[src/rtl/seq_isqrt_if.sv]
// seq_isqrt_if: operand/result handshake bundle for the sequential square-root unit.
interface seq_isqrt_if #(parameter int IN_WIDTH = 32);
  logic                  in_valid;
  logic                  in_ready;
  logic [IN_WIDTH-1:0]   in_data;
  logic                  out_valid;
  logic                  out_ready;
  logic [IN_WIDTH/2-1:0] out_root;
  logic [IN_WIDTH/2:0]   out_rem;
  logic                  busy;
  modport master (output in_valid, in_data, out_ready, input in_ready, out_valid, out_root, out_rem, busy);
  modport slave (input in_valid, in_data, out_ready, output in_ready, out_valid, out_root, out_rem, busy);
endinterface

[src/rtl/seq_isqrt.sv]
// seq_isqrt: digit-by-digit unsigned integer square root, one root bit per clock.
module seq_isqrt #(parameter int IN_WIDTH = 32) (
  input logic        clk,
  input logic        rst_n,
  seq_isqrt_if.slave io
);
  localparam int ROOT_W = IN_WIDTH / 2;
  localparam int REM_W = ROOT_W + 1;
  localparam int CW = $clog2(ROOT_W);
  if (IN_WIDTH % 2 != 0 || IN_WIDTH < 4) begin : g_bad_width
    $error("seq_isqrt: IN_WIDTH must be even and at least 4");
  end
  typedef enum logic [1:0] {IDLE, CALC, DONE} state_t;
  state_t state, state_nx;
  logic [CW-1:0] cnt, cnt_nx;
  logic [IN_WIDTH-1:0] sr, sr_nx, op, op_nx;
  logic [ROOT_W-1:0] root, root_nx;
  logic [REM_W-1:0] rem, rem_nx;
  logic [REM_W+1:0] rem_sh, trial, diff;
  logic ge;
  always_comb begin
    rem_sh = {rem, sr[IN_WIDTH-1 -: 2]};
    trial = (REM_W+2)'({root, 2'b01});
    diff = rem_sh - trial;
    ge = rem_sh >= trial;
    state_nx = state;
    cnt_nx = cnt;
    sr_nx = sr;
    op_nx = op;
    root_nx = root;
    rem_nx = rem;
    case (state)
      IDLE: if (io.in_valid) begin
        state_nx = CALC;
        sr_nx = io.in_data;
        op_nx = io.in_data;
        root_nx = '0;
        rem_nx = '0;
        cnt_nx = CW'(ROOT_W - 1);
      end
      CALC: begin
        sr_nx = sr << 2;
        root_nx = {root[ROOT_W-2:0], ge};
        rem_nx = REM_W'(ge ? diff : rem_sh);
        cnt_nx = cnt - CW'(1);
        state_nx = cnt == '0 ? DONE : CALC;
      end
      DONE: state_nx = io.out_ready ? IDLE : DONE;
      default: state_nx = IDLE;
    endcase
  end
  always_ff @(posedge clk or negedge rst_n)
    if (!rst_n) begin
      state <= IDLE;
      cnt <= '0;
      sr <= '0;
      op <= '0;
      root <= '0;
      rem <= '0;
    end else begin
      state <= state_nx;
      cnt <= cnt_nx;
      sr <= sr_nx;
      op <= op_nx;
      root <= root_nx;
      rem <= rem_nx;
    end
  assign io.in_ready = state == IDLE;
  assign io.out_valid = state == DONE;
  assign io.busy = state != IDLE;
  assign io.out_root = root;
  assign io.out_rem = rem;
  // op is kept only so the result can be cross-checked against the original radicand
  a_rem_bound: assert property (@(posedge clk) disable iff (!rst_n) io.out_valid |-> rem <= {root, 1'b0});
  a_exact: assert property (@(posedge clk) disable iff (!rst_n) io.out_valid |->
    (IN_WIDTH+1)'(root) * (IN_WIDTH+1)'(root) + (IN_WIDTH+1)'(rem) == (IN_WIDTH+1)'(op));
  a_hold: assert property (@(posedge clk) disable iff (!rst_n) io.out_valid && !io.out_ready |=>
    $stable(root) && $stable(rem));
endmodule

[src/flat_wrapper.sv]
// flat-port wrapper written by rule: the top's interface ports become plain ports
module seq_isqrt_flat 
#(parameter int IN_WIDTH = 32)
  (clk, rst_n, io_in_valid, io_in_data, io_out_ready, io_in_ready, io_out_valid, io_out_root, io_out_rem, io_busy);
  seq_isqrt_if #(.IN_WIDTH(IN_WIDTH)) io_i ();
  input logic clk;
  input logic rst_n;
  input wire logic [$bits(io_i.in_valid)-1:0] io_in_valid;
  input wire logic [$bits(io_i.in_data)-1:0] io_in_data;
  input wire logic [$bits(io_i.out_ready)-1:0] io_out_ready;
  output wire logic [$bits(io_i.in_ready)-1:0] io_in_ready;
  output wire logic [$bits(io_i.out_valid)-1:0] io_out_valid;
  output wire logic [$bits(io_i.out_root)-1:0] io_out_root;
  output wire logic [$bits(io_i.out_rem)-1:0] io_out_rem;
  output wire logic [$bits(io_i.busy)-1:0] io_busy;
  assign io_i.in_valid = io_in_valid;
  assign io_i.in_data = io_in_data;
  assign io_i.out_ready = io_out_ready;
  assign io_in_ready = io_i.in_ready;
  assign io_out_valid = io_i.out_valid;
  assign io_out_root = io_i.out_root;
  assign io_out_rem = io_i.out_rem;
  assign io_busy = io_i.busy;
  seq_isqrt #(.IN_WIDTH(IN_WIDTH)) u_core (.clk(clk), .rst_n(rst_n), .io(io_i));
endmodule
[config.mk]
export PLATFORM = ihp-sg13g2
export DESIGN_NAME = seq_isqrt_flat
export DESIGN_NICKNAME = d
export VERILOG_FILES = /design/src/rtl/seq_isqrt_if.sv /design/src/rtl/seq_isqrt.sv /design/src/flat_wrapper.sv
export SDC_FILE = /design/constraint.sdc
export NUM_CORES = 1
export LEC_CHECK = 0
export ABC_CLOCK_PERIOD_IN_PS = 4100
export BUFFER_PORTS_ARGS = -buffer_cell sg13g2_buf_2
export CAP_MARGIN = 15
export CORE_ASPECT_RATIO = 0.5
export CORE_MARGIN = 20
export CORE_UTILIZATION = 25
export DETAILED_ROUTE_END_ITERATION = 16
export RECOVER_POWER = 25
export SYNTH_ARGS = -nofsm -noshare
export SYNTH_HDL_FRONTEND = slang
export SYNTH_SLANG_ARGS = --single-unit
[constraint.sdc]
create_clock -name clk -period 4.1 [get_ports clk]
set_clock_uncertainty 0.2 [all_clocks]
set_input_delay 0.615 -clock clk [delete_from_list [all_inputs] [get_ports clk]]
set_output_delay 0.615 -clock clk [all_outputs]
set_load 0.01 [all_outputs]
==> results.tsv, run 1 <==
metric	value	unit
clock slew at reported path FFs	0.03	ns
die area	45300	um^2
number of warnings printed during yosys synthesis	1	
Setup crit start kind	flip-flop	
Final min period	2.53	ns
Final ANT Viol Nets	0	
DRC violations left	0	
post-synthesis sequential element count	71	
final instance area	8630	um^2
Clock Latency Late Sink	0.29	ns
result of the run	finished with violations	
Fin. Hold Viols	0	
Worst Path Required	4.06	ns
violations in the final reports	max-fanout violations	
fin crit share	61.7	%
netlist area before placement	7300	um^2
number of antenna violations at the first check in global routing	0	
Cell Rows	31	
drt initial violations	148	
GP Congestion	0.475	
Seq/Total Area, Yosys	47.7	%
depth of the worst register-to-register path	12	
cell count after synthesis	479	
IR drop worst, VDD	7360	uV
length of routed wiring on Metal2	8.91	mm
fraction of post-synthesis cell area in the top cell type by area	47.7	%
transition time of the tightest slew-check pin	0.379	ns
horizontal die dimension	282	um
signed area change from the synthesized netlist to the final layout	18.3	%
nets in the synthesized netlist	515	
Post-CTS Setup Bufs	0	
CP Class	flip-flop to flip-flop	
number of top-level pins	72	
area of the core	28200	um^2
average wire length per cell after detail routing	25.4	um
first-pass GRT wire length	23.3	mm
CP max stage cell	sg13g2_nand3_1	
Clock Root Buffer	sg13g2_buf_8	
largest area contributor in the synthesized netlist	sg13g2_dfrbpq_1	
CTS Buf Count	17	
per-instance average area after synthesis	15.2	um^2
level count of the clock H-tree	4	
Metal3 Wirelength	5.47	mm
Worst Hold Depth	2	
element type at the critical path end	flip-flop	
Metal4 layer wire length in the routed design	391	um
synth top area cells	sg13g2_dfrbpq_1, sg13g2_a21oi_1, sg13g2_o21ai_1	
relative slew slack	84.9	%
first-pass iteration count of the detailed router	4	
worst-path cell chain	nand2b_1 -> a21o_1 -> a21oi_1 -> a22oi_1 -> a22oi_1 -> a21o_1 -> nand3_1 -> and2_1 -> buf_1 -> nor3_2 -> xnor2_1 -> o21ai_1	
highest metal layer used by the detailed router	Metal4	
count of cell instances traversed by the critical path	12	
synth unique cells	30	
cell area power density	456	nW/um^2
count of vias placed by the detailed router	3476	
Buffers & Inverters on Critical Path	1	
drt via density	5.98	
Worst Hold Margin	0.0800	ns
number of antenna diodes	0	
# resized after CTS	0	
setup violators final	0	
sum of negative setup slack	0	ns
fin. max-slew vios	0	
most instantiated library cell after synthesis	sg13g2_dfrbpq_1	
maximum number of pins on one net before global-route repair	17	
aggregate global routing overflow	0	
Pwr Total	3940	uW
CTS sink cnt	71	
# hold bufs at CTS	0	
IO Port Bufs	71	
setup repair after global routing missed its margin	false	
floorplan die height	161	um
total length of routed wires	14.8	mm
Hold WC Path Type	flip-flop to flip-flop	
Max Clk Rate	395	MHz
fraction of final layout cells sized beyond drive strength 1	16.4	%
dominant synthesized flop cell	sg13g2_dfrbpq_1	
Crit path max-delay family	compound AO/OA/AOI/OAI gates	
leak pwr	1.27	uW
GR Util All Layers	4.39	%
clock tree from TritonCTS	built	
data arrival time of the worst path	2.49	ns
number of global-route vias before repair	3435	
crit-path max FO	8	
maximum root-to-sink buffer count	2	
net total in the final layout	610	
most numerous cell types in the synthesized netlist	sg13g2_dfrbpq_1, sg13g2_nand2_1, sg13g2_a21oi_1, sg13g2_o21ai_1, sg13g2_inv_1	
post-layout utilization of the core	30.6	%
Area after DPL	7830	um^2
Initial Util	25.8	%
pins over their fanout limit	1	
number of violations of the max-capacitance limit	0	
HPWL after DPL	11.5	mm
Well Taps	0	
crit-path max cell delay	0.29	ns
cell type report:
| cell class | count | area (um^2) |
|---|---|---|
| clock inverter | 9 | 49.0 |
| multi-input combinational | 330 | 3180 |
| clock buffer | 17 | 749 |
| timing repair buffer | 113 | 945 |
| inverter | 41 | 223 |
| fill | 1891 | 19600 |
| sequential | 71 | 3480 |
worst reg2reg max path: cells and delay by family (launching register included):
kind / cells / stage delay [ns]
xor+xnor: 1 / 0.09
flops: 1 / 0.22
simple gates: 4 / 0.79
compound gates: 6 / 0.89
buf+inv: 1 / 0.21
per-layer routing:
| metal | track usage (%) | vias up |
|---|---|---|
| Metal4 | 0 | 0 |
| Metal3 | 5.99 | 76 |
| Metal2 | 12.4 | 1539 |
| Metal5 | 0 | - |
| Metal1 | - | 1861 |
registers in the layout, summed over array words and instances (netlist names):
| signal | count |
|---|---|
| u_core.io.out_rem | 17 |
| u_core.state | 2 |
| u_core.cnt | 4 |
| u_core.io.out_root | 16 |
| u_core.sr | 32 |
placed cells by master, fill, tap and decap left out, drive strengths merged, types with 2 or more instances in the layout:
cell type and count:
a21o 7, a21oi 52, a22oi 32, and2 34
and3 2, buf 130, dfrbpq 71, inv 50
nand2 55, nand2b 14, nand3 10, nand4 4
nor2 14, nor2b 15, nor3 6, nor4 4
o21ai 51, or4 2, xnor2 21, xor2 6
logic make-up (layout without fill, tap and decap cells):
| kind of cell | Yosys count | in the layout | share of synthesized area [%] |
|---|---|---|---|
| AO/OA/AOI/OAI | 143 | 143 | 19.1 |
| XOR/XNOR | 27 | 27 | 5.37 |
| buffers and inverters | 78 | 180 | 8.68 |
| flip-flops | 71 | 71 | 47.7 |
| AND/OR/NAND/NOR | 160 | 160 | 19.2 |
where the power goes:
group	switching [uW]	internal, uW
registers	203	1420
logic	805	679
clock network	245	589
worst paths after layout:
| check | from | endpoint | slack, ns |
|---|---|---|---|
| worst max register to register | u_core.io.out_root[3] | u_core.io.out_rem[10] | 1.57 |
| worst min register to register | u_core.sr[26] | u_core.sr[26] | 0.08 |
| min in group asynchronous | rst_n | u_core.io.out_root[8] | 0.46 |
| worst max-delay path | u_core.io.out_root[3] | u_core.io.out_rem[10] | 1.57 |
| worst min-delay path | u_core.sr[26] | u_core.sr[26] | 0.08 |
| max in group asynchronous | rst_n | u_core.sr[23] | 2.39 |
through the flow:
step / worst slack [ns] / std cells
floorplan: 2.08 / 479
global placement: 1.73 / 555
detailed placement: 1.62 / 555
CTS: 1.59 / 581
global route: 1.39 / 581
finish: 1.57 / 581
(Power assumes the default switching activity.)
==> inputs of run 2 (changes only) <==
--- a/config.mk
+++ b/config.mk
@@ -5,7 +5,7 @@
 export SDC_FILE = /design/constraint.sdc
 export NUM_CORES = 1
 export LEC_CHECK = 0
-export ABC_CLOCK_PERIOD_IN_PS = 4100
+export ABC_CLOCK_PERIOD_IN_PS = 2300
 export BUFFER_PORTS_ARGS = -buffer_cell sg13g2_buf_2
 export CAP_MARGIN = 15
 export CORE_ASPECT_RATIO = 0.5
==> constraint.sdc (replaced) <==
create_clock -name clk -period 2.3 [get_ports clk]
set_clock_uncertainty 0.2 [all_clocks]
set_input_delay 0.345 -clock clk [delete_from_list [all_inputs] [get_ports clk]]
set_output_delay 0.345 -clock clk [all_outputs]
set_load 0.01 [all_outputs]
==> run 2 against run 1 <==
The flow still finishes with violations (max-fanout violations). Critical path type unchanged. Clock-buffer cell count unchanged. Cell count up 1.0%. Clock power up 78%. Sequential power up 78%. Core utilization up 0.19 points. Setup slack worse by 1.5 ns.
==> results.tsv, run 2 (synthesized netlist as in run 1, its figures left out) <==
metric	value	unit	change
result of the run	finished with violations		unchanged
violations in the final reports	max-fanout violations		unchanged
aggregate global routing overflow	0		unchanged
count of cell instances traversed by the critical path	12		unchanged
number of antenna violations at the first check in global routing	0		unchanged
max reg flops	32		unchanged
fill cell total of the finished layout	1897		was 1891
horizontal die dimension	282	um	unchanged
r2r setup slk	0.11	ns	was 1.57 ns
area of the core	28200	um^2	unchanged
Well Taps	0		unchanged
net total in the final layout	616		was 610
fraction of final layout cells sized beyond drive strength 1	16.7	%	was 16.4%
maximum number of pins on one net before global-route repair	17		unchanged
GR Util All Layers	4.54	%	was 4.39%
clock tree from TritonCTS	built		unchanged
number of cells in the design after placement	559		was 555
capture point of the critical path	u_core.io.out_rem[7]		was u_core.io.out_rem[10]
destination of the worst register-to-register timing path	u_core.io.out_rem[7]		was u_core.io.out_rem[10]
first-pass GRT wire length	23.9	mm	was 23.3 mm
Clock Latency Late Sink	0.29	ns	about the same
floorplan die height	161	um	unchanged
maximum root-to-sink buffer count	2		unchanged
Biggest register	u_core.sr		unchanged
first-pass iteration count of the detailed router	4		unchanged
launching instance or port of the critical path	u_core.io.out_root[3]		unchanged
Final ANT Viol Nets	0		unchanged
depth of the worst register-to-register path	12		unchanged
most frequent standard cell in the layout excluding fill and tap cells	sg13g2_dfrbpq_1		unchanged
length of routed wiring on Metal2	9.15	mm	was 8.91 mm
crit-path max FO	7		was 8
GP Congestion	0.474		was 0.475
Metal3 Wirelength	5.74	mm	was 5.47 mm
transition time of the tightest slew-check pin	0.362	ns	was 0.379 ns
crit-path max cell delay	0.23	ns	was 0.29 ns
post-layout utilization of the core	30.8	%	was 30.6%
highest metal layer used by the detailed router	Metal4		unchanged
level count of the clock H-tree	4		unchanged
leak pwr	1.27	uW	about the same
Initial Util	25.8	%	unchanged
fin cells	587		was 581
CP Class	flip-flop to flip-flop		unchanged
DRC violations left	0		unchanged
CTS sink cnt	71		unchanged
count of vias placed by the detailed router	3536		was 3476
Final min period	2.19	ns	was 2.53 ns
number of top-level pins	72		unchanged
Worst Path Required	2.28	ns	was 4.06 ns
clock slew at reported path FFs	0.03	ns	about the same
die area	45300	um^2	unchanged
total length of routed wires	15.3	mm	was 14.8 mm
CP max stage cell	sg13g2_dfrbpq_1		was sg13g2_nand3_1
drt via density	6.02		was 5.98
Setup crit start kind	flip-flop		unchanged
Crit path max-delay family	compound AO/OA/AOI/OAI gates		unchanged
Cell Rows	31		unchanged
Fin. Hold Viols	0		unchanged
Max Clk Rate	457	MHz	was 395 MHz
number of violations of the max-capacitance limit	0		unchanged
final instance area	8680	um^2	was 8630 um^2
average wire length per cell after detail routing	26.0	um	was 25.4 um
reg-to-reg startpoint	u_core.io.out_root[3]		unchanged
Area after DPL	7870	um^2	was 7830 um^2
number of global-route vias before repair	3566		was 3435
cell area power density	817	nW/um^2	was 456 nW/um^2
Clock Root Buffer	sg13g2_buf_8		unchanged
most frequent cells in the layout	sg13g2_dfrbpq_1, sg13g2_buf_2, sg13g2_nand2_1		unchanged
drt initial violations	210		was 148
number of antenna diodes	0		unchanged
fin. max-slew vios	0		unchanged
Buffers & Inverters on Critical Path	2		was 1
IR drop worst, VDD	16700	uV	was 7360 uV
Hold WC Path Type	input port to flip-flop		was flip-flop to flip-flop
Most Frequent Cell on Critical Path	sg13g2_a22oi_1		
HPWL after DPL	11.9	mm	was 11.5 mm
setup violators final	0		unchanged
element type at the critical path end	flip-flop		unchanged
relative slew slack	85.6	%	was 84.9%
fin crit share	95.1	%	was 61.7%
CTS Buf Count	17		unchanged
pins over their fanout limit	1		unchanged
Metal4 layer wire length in the routed design	364	um	was 391 um
IO Port Bufs	71		unchanged
data arrival time of the worst path	2.16	ns	was 2.49 ns
signed area change from the synthesized netlist to the final layout	19.0	%	was 18.3%
worst-path cell chain	nand2b_1 -> a21o_1 -> a21oi_1 -> a22oi_1 -> a22oi_1 -> a21o_1 -> nand3_1 -> buf_1 -> a221oi_1 -> xor2_1 -> a22oi_1 -> inv_1		was nand2b_1 -> a21o_1 -> a21oi_1 -> a22oi_1 -> a22oi_1 -> a21o_1 -> nand3_1 -> and2_1 -> buf_1 -> nor3_2 -> xnor2_1 -> o21ai_1
run 2: per-stage QoR:
stage                     TNS, ns  hold WS, ns  worst slack [ns]  power (uW)
after floorplan                 0       0.0616             0.282        4980
after global placement          0       0.0707             0.216        5520
after detailed placement        0       0.0754            0.0999        5600
after CTS                       0       0.0215            0.0715        7120
after global routing      -0.0839       0.0280           -0.0634        7560
final                           0       0.0386             0.113        7100
run 2: worst register-to-register path, delay by kind of cell (launching register included):
family,cells,stage delay (ns)
compound gates,7,1.04
xor+xnor,1,0.16
buf+inv,2,0.20
simple gates,2,0.24
flops,1,0.23
run 2: worst min-delay path by stage:
stage                             start             to  slack, ns  depth (start not counted)
after floorplan           u_core.sr[10]  u_core.sr[10]       0.06                          2
after global placement    u_core.sr[20]  u_core.sr[20]       0.07                          2
after detailed placement  u_core.sr[19]  u_core.sr[19]       0.08                          2
after CTS                 io_in_data[1]   u_core.sr[1]       0.02                          3
after global routing      io_in_data[1]   u_core.sr[1]       0.03                          3
final                     io_in_data[1]   u_core.sr[1]       0.04                          3
run 2: what timing repair did:
item / 4_1_cts / 5_1_grt
endpoints found under the hold margin: 0 / 0
endpoints found under the setup margin: 0 / 7
hold buffers: 0 / 0
setup buffers: 0 / 2
gates resized for setup: 0 / 1
run 2: where the power goes:
group,total [uW],internal [uW],switching (uW)
Sequential,2890,2520,366
Clock,1490,1050,442
Combinational,2710,1250,1470
run 2: metal layers:
| layer | track usage (%) | up-vias |
|---|---|---|
| Metal3 | 6.25 | 76 |
| Metal1 | - | 1871 |
| Metal2 | 12.7 | 1589 |
| Metal5 | 0 | - |
| Metal4 | 0.00968 | 0 |
run 2: area by class of cell:
cell class	instances	area [um^2]	share of cell area, %
clock buffer	17	749	8.63
clock inverter	9	49.0	0.564
inverter	41	223	2.57
multi-input combinational	330	3190	36.7
sequential	71	3480	40.1
timing repair buffer	119	998	11.5
==> inputs of run 3 (changes only) <==
--- a/config.mk
+++ b/config.mk
@@ -7,11 +7,12 @@
 export LEC_CHECK = 0
 export ABC_CLOCK_PERIOD_IN_PS = 2300
 export BUFFER_PORTS_ARGS = -buffer_cell sg13g2_buf_2
-export CAP_MARGIN = 15
+export CAP_MARGIN = 20
 export CORE_ASPECT_RATIO = 0.5
 export CORE_MARGIN = 20
-export CORE_UTILIZATION = 25
+export CORE_UTILIZATION = 46
 export DETAILED_ROUTE_END_ITERATION = 16
+export PLACE_DENSITY = 0.71
 export RECOVER_POWER = 25
 export SYNTH_ARGS = -nofsm -noshare
 export SYNTH_HDL_FRONTEND = slang
==> run 3 against run 2 <==
The run still ends with max-fanout violations unresolved. Global-route usage increased by 2.3 points. Fmax increased by 2.1%. Sequential power about the same. Die area decreased by 38%. Sequential share of layout area increased by 0.067 points. Design area decreased by 0.17%. Total power decreased by 1.3%. Sequential cell count unchanged. Wire length decreased by 9.8%. Core utilization increased by 28 points. Clock-buffer cell count unchanged. Non-clock buffer count decreased by 1.
==> results.tsv, run 3 (synthesized netlist as in run 1, its figures left out) <==
metric	value	unit	change
fill cell total of the finished layout	799		was 1897
Setup crit start kind	flip-flop		unchanged
# hold bufs at CTS	0		unchanged
Hold Path Sink	u_core.sr[1]		unchanged
clock slew at reported path FFs	0.03	ns	about the same
Clock Latency Late Sink	0.29	ns	about the same
Fin. Hold Viols	0		unchanged
aggregate global routing overflow	0		unchanged
number of antenna violations at the first check in global routing	0		unchanged
signed area change from the synthesized netlist to the final layout	18.8	%	was 19.0%
horizontal die dimension	218	um	was 282 um
IO Port Bufs	71		unchanged
HPWL after DPL	10.6	mm	was 11.9 mm
Metal4 layer wire length in the routed design	362	um	was 364 um
total length of routed wires	13.8	mm	was 15.3 mm
number of global-route vias before repair	3556		was 3566
drt initial violations	168		was 210
clock tree from TritonCTS	built		unchanged
fin cells	586		was 587
maximum number of pins on one net before global-route repair	17		unchanged
depth of the worst register-to-register path	12		unchanged
area of the core	14800	um^2	was 28200 um^2
first-pass GRT wire length	22.3	mm	was 23.9 mm
net total in the final layout	615		was 616
GP Congestion	0.494		was 0.474
reg-to-reg startpoint	u_core.io.out_root[4]		was u_core.io.out_root[3]
Post-CTS Setup Bufs	0		unchanged
crit-path max FO	8		was 7
# resized after CTS	0		unchanged
IR drop worst, VDD	13600	uV	was 16700 uV
maximum root-to-sink buffer count	2		unchanged
leak pwr	0.435	uW	was 1.27 uW
most frequent cells in the layout	sg13g2_buf_2, sg13g2_dfrbpq_1, sg13g2_nand2_1		was sg13g2_dfrbpq_1, sg13g2_buf_2, sg13g2_nand2_1
number of violations of the max-capacitance limit	0		unchanged
floorplan die height	129	um	was 161 um
Final ANT Viol Nets	0		unchanged
CTS Buf Count	17		unchanged
drt via density	5.86		was 6.02
Biggest register	u_core.sr		unchanged
die area	28100	um^2	was 45300 um^2
pins over their fanout limit	1		unchanged
CP Class	flip-flop to flip-flop		unchanged
startpoint of the worst hold path	io_in_data[1]		unchanged
Well Taps	0		unchanged
Initial Util	49.4	%	was 25.8%
multi-input logic area	3180	um^2	was 3190 um^2
CTS sink cnt	71		unchanged
Max Clk Rate	467	MHz	was 457 MHz
number of cells in the design after placement	560		was 559
data arrival time of the worst path	2.10	ns	was 2.16 ns
Final min period	2.14	ns	was 2.19 ns
length of routed wiring on Metal2	7.32	mm	was 9.15 mm
final instance area	8670	um^2	was 8680 um^2
fin. max-slew vios	0		unchanged
fin crit share	93.1	%	was 95.1%
number of top-level pins	72		unchanged
number of antenna diodes	0		unchanged
setup repair after global routing missed its margin	false		
Hold WC Path Type	input port to flip-flop		unchanged
Cell Rows	22		was 31
count of vias placed by the detailed router	3435		was 3536
element type at the critical path end	flip-flop		unchanged
Metal3 Wirelength	6.08	mm	was 5.74 mm
average wire length per cell after detail routing	23.5	um	was 26.0 um
Clock Root Buffer	sg13g2_buf_8		unchanged
r2r setup slk	0.16	ns	was 0.11 ns
violations in the final reports	max-fanout violations		unchanged
DRC violations left	0		unchanged
sum of negative setup slack	0	ns	unchanged
cell area power density	808	nW/um^2	was 817 nW/um^2
min setup slack post-route	0.158	ns	was 0.113 ns
Worst Path Required	2.26	ns	was 2.28 ns
transition time of the tightest slew-check pin	0.241	ns	was 0.362 ns
level count of the clock H-tree	4		unchanged
destination of the worst register-to-register timing path	u_core.io.out_rem[10]		was u_core.io.out_rem[7]
fraction of final layout cells sized beyond drive strength 1	16.6	%	was 16.7%
result of the run	finished with violations		unchanged
relative slew slack	90.4	%	was 85.6%
Worst Hold Depth	3		unchanged
Area after DPL	7880	um^2	was 7870 um^2
worst slack after detailed placement	0.191	ns	was 0.0999 ns
first-pass iteration count of the detailed router	4		unchanged
setup violators final	0		unchanged
GR Util All Layers	6.87	%	was 4.54%
Seq. cell area	3480	um^2	unchanged
max reg flops	32		unchanged
## run 3: cell types whose count changed in the layout (fill, tap and decap cells not counted)
cell / before / now
sg13g2_and2_1: 33 / 34
sg13g2_and2_2: 1 / 0
sg13g2_buf_1: 48 / 47
sg13g2_buf_2: 70 / 71
sg13g2_buf_4: 1 / 0
## run 3: cell type report
class,instances,share of cell area [%]
Inverter,41,2.57
Clock buffer,17,8.64
Timing Repair Buffer,118,11.4
Multi-Input combinational cell,330,36.7
Clock inverter,9,0.565
Sequential cell,71,40.1
## run 3: power breakdown
group | total (uW) | switching (uW) | internal, uW
registers | 2890 | 368 | 2520
clock network | 1490 | 439 | 1050
logic | 2620 | 1400 | 1230
total | 7000 | 2200 | 4800
## run 3: per-layer routing
layer | track usage, % | share of wire (%)
Metal3 | 11.2 | 44
Metal5 | 0 | 0
Metal2 | 17.0 | 53
Metal4 | 0 | 2.6
## run 3: worst max-delay path by stage
stage               depth (start not counted)  slack, ns             startpoint                    end
global placement                           12       0.27  u_core.io.out_root[3]   u_core.io.out_rem[7]
CTS                                        12       0.17  u_core.io.out_root[4]  u_core.io.out_rem[16]
floorplan                                  17       0.28  u_core.io.out_root[2]   u_core.io.out_rem[2]
finish                                     12       0.16  u_core.io.out_root[4]  u_core.io.out_rem[10]
global route                               12       0.02  u_core.io.out_root[4]  u_core.io.out_rem[10]
detailed placement                         12       0.19  u_core.io.out_root[4]  u_core.io.out_rem[16]
## run 3: critical path, cell delays in order (launching register included)
cell             delay [ns]
sg13g2_dfrbpq_1        0.23
sg13g2_nand2b_1        0.14
sg13g2_nand4_1         0.12
sg13g2_a21o_2          0.19
sg13g2_a22oi_1         0.21
sg13g2_a22oi_1         0.15
sg13g2_a21o_1          0.16
sg13g2_nand3_1         0.05
sg13g2_and2_1          0.09
sg13g2_buf_1           0.19
sg13g2_nor3_2          0.09
sg13g2_xnor2_1         0.10
sg13g2_o21ai_1         0.08
## run 3: through the flow
stage	utilization (%)	hold WS (ns)	power, uW
3_5_place_dp	53.3	0.0775	5530
3_3_place_gp	53.3	0.0702	5460
2_1_floorplan	-	0.0616	4980
4_1_cts	58.7	0.0246	7040
5_1_grt	58.7	0.0271	7480
6_report	58.7	0.0364	7000
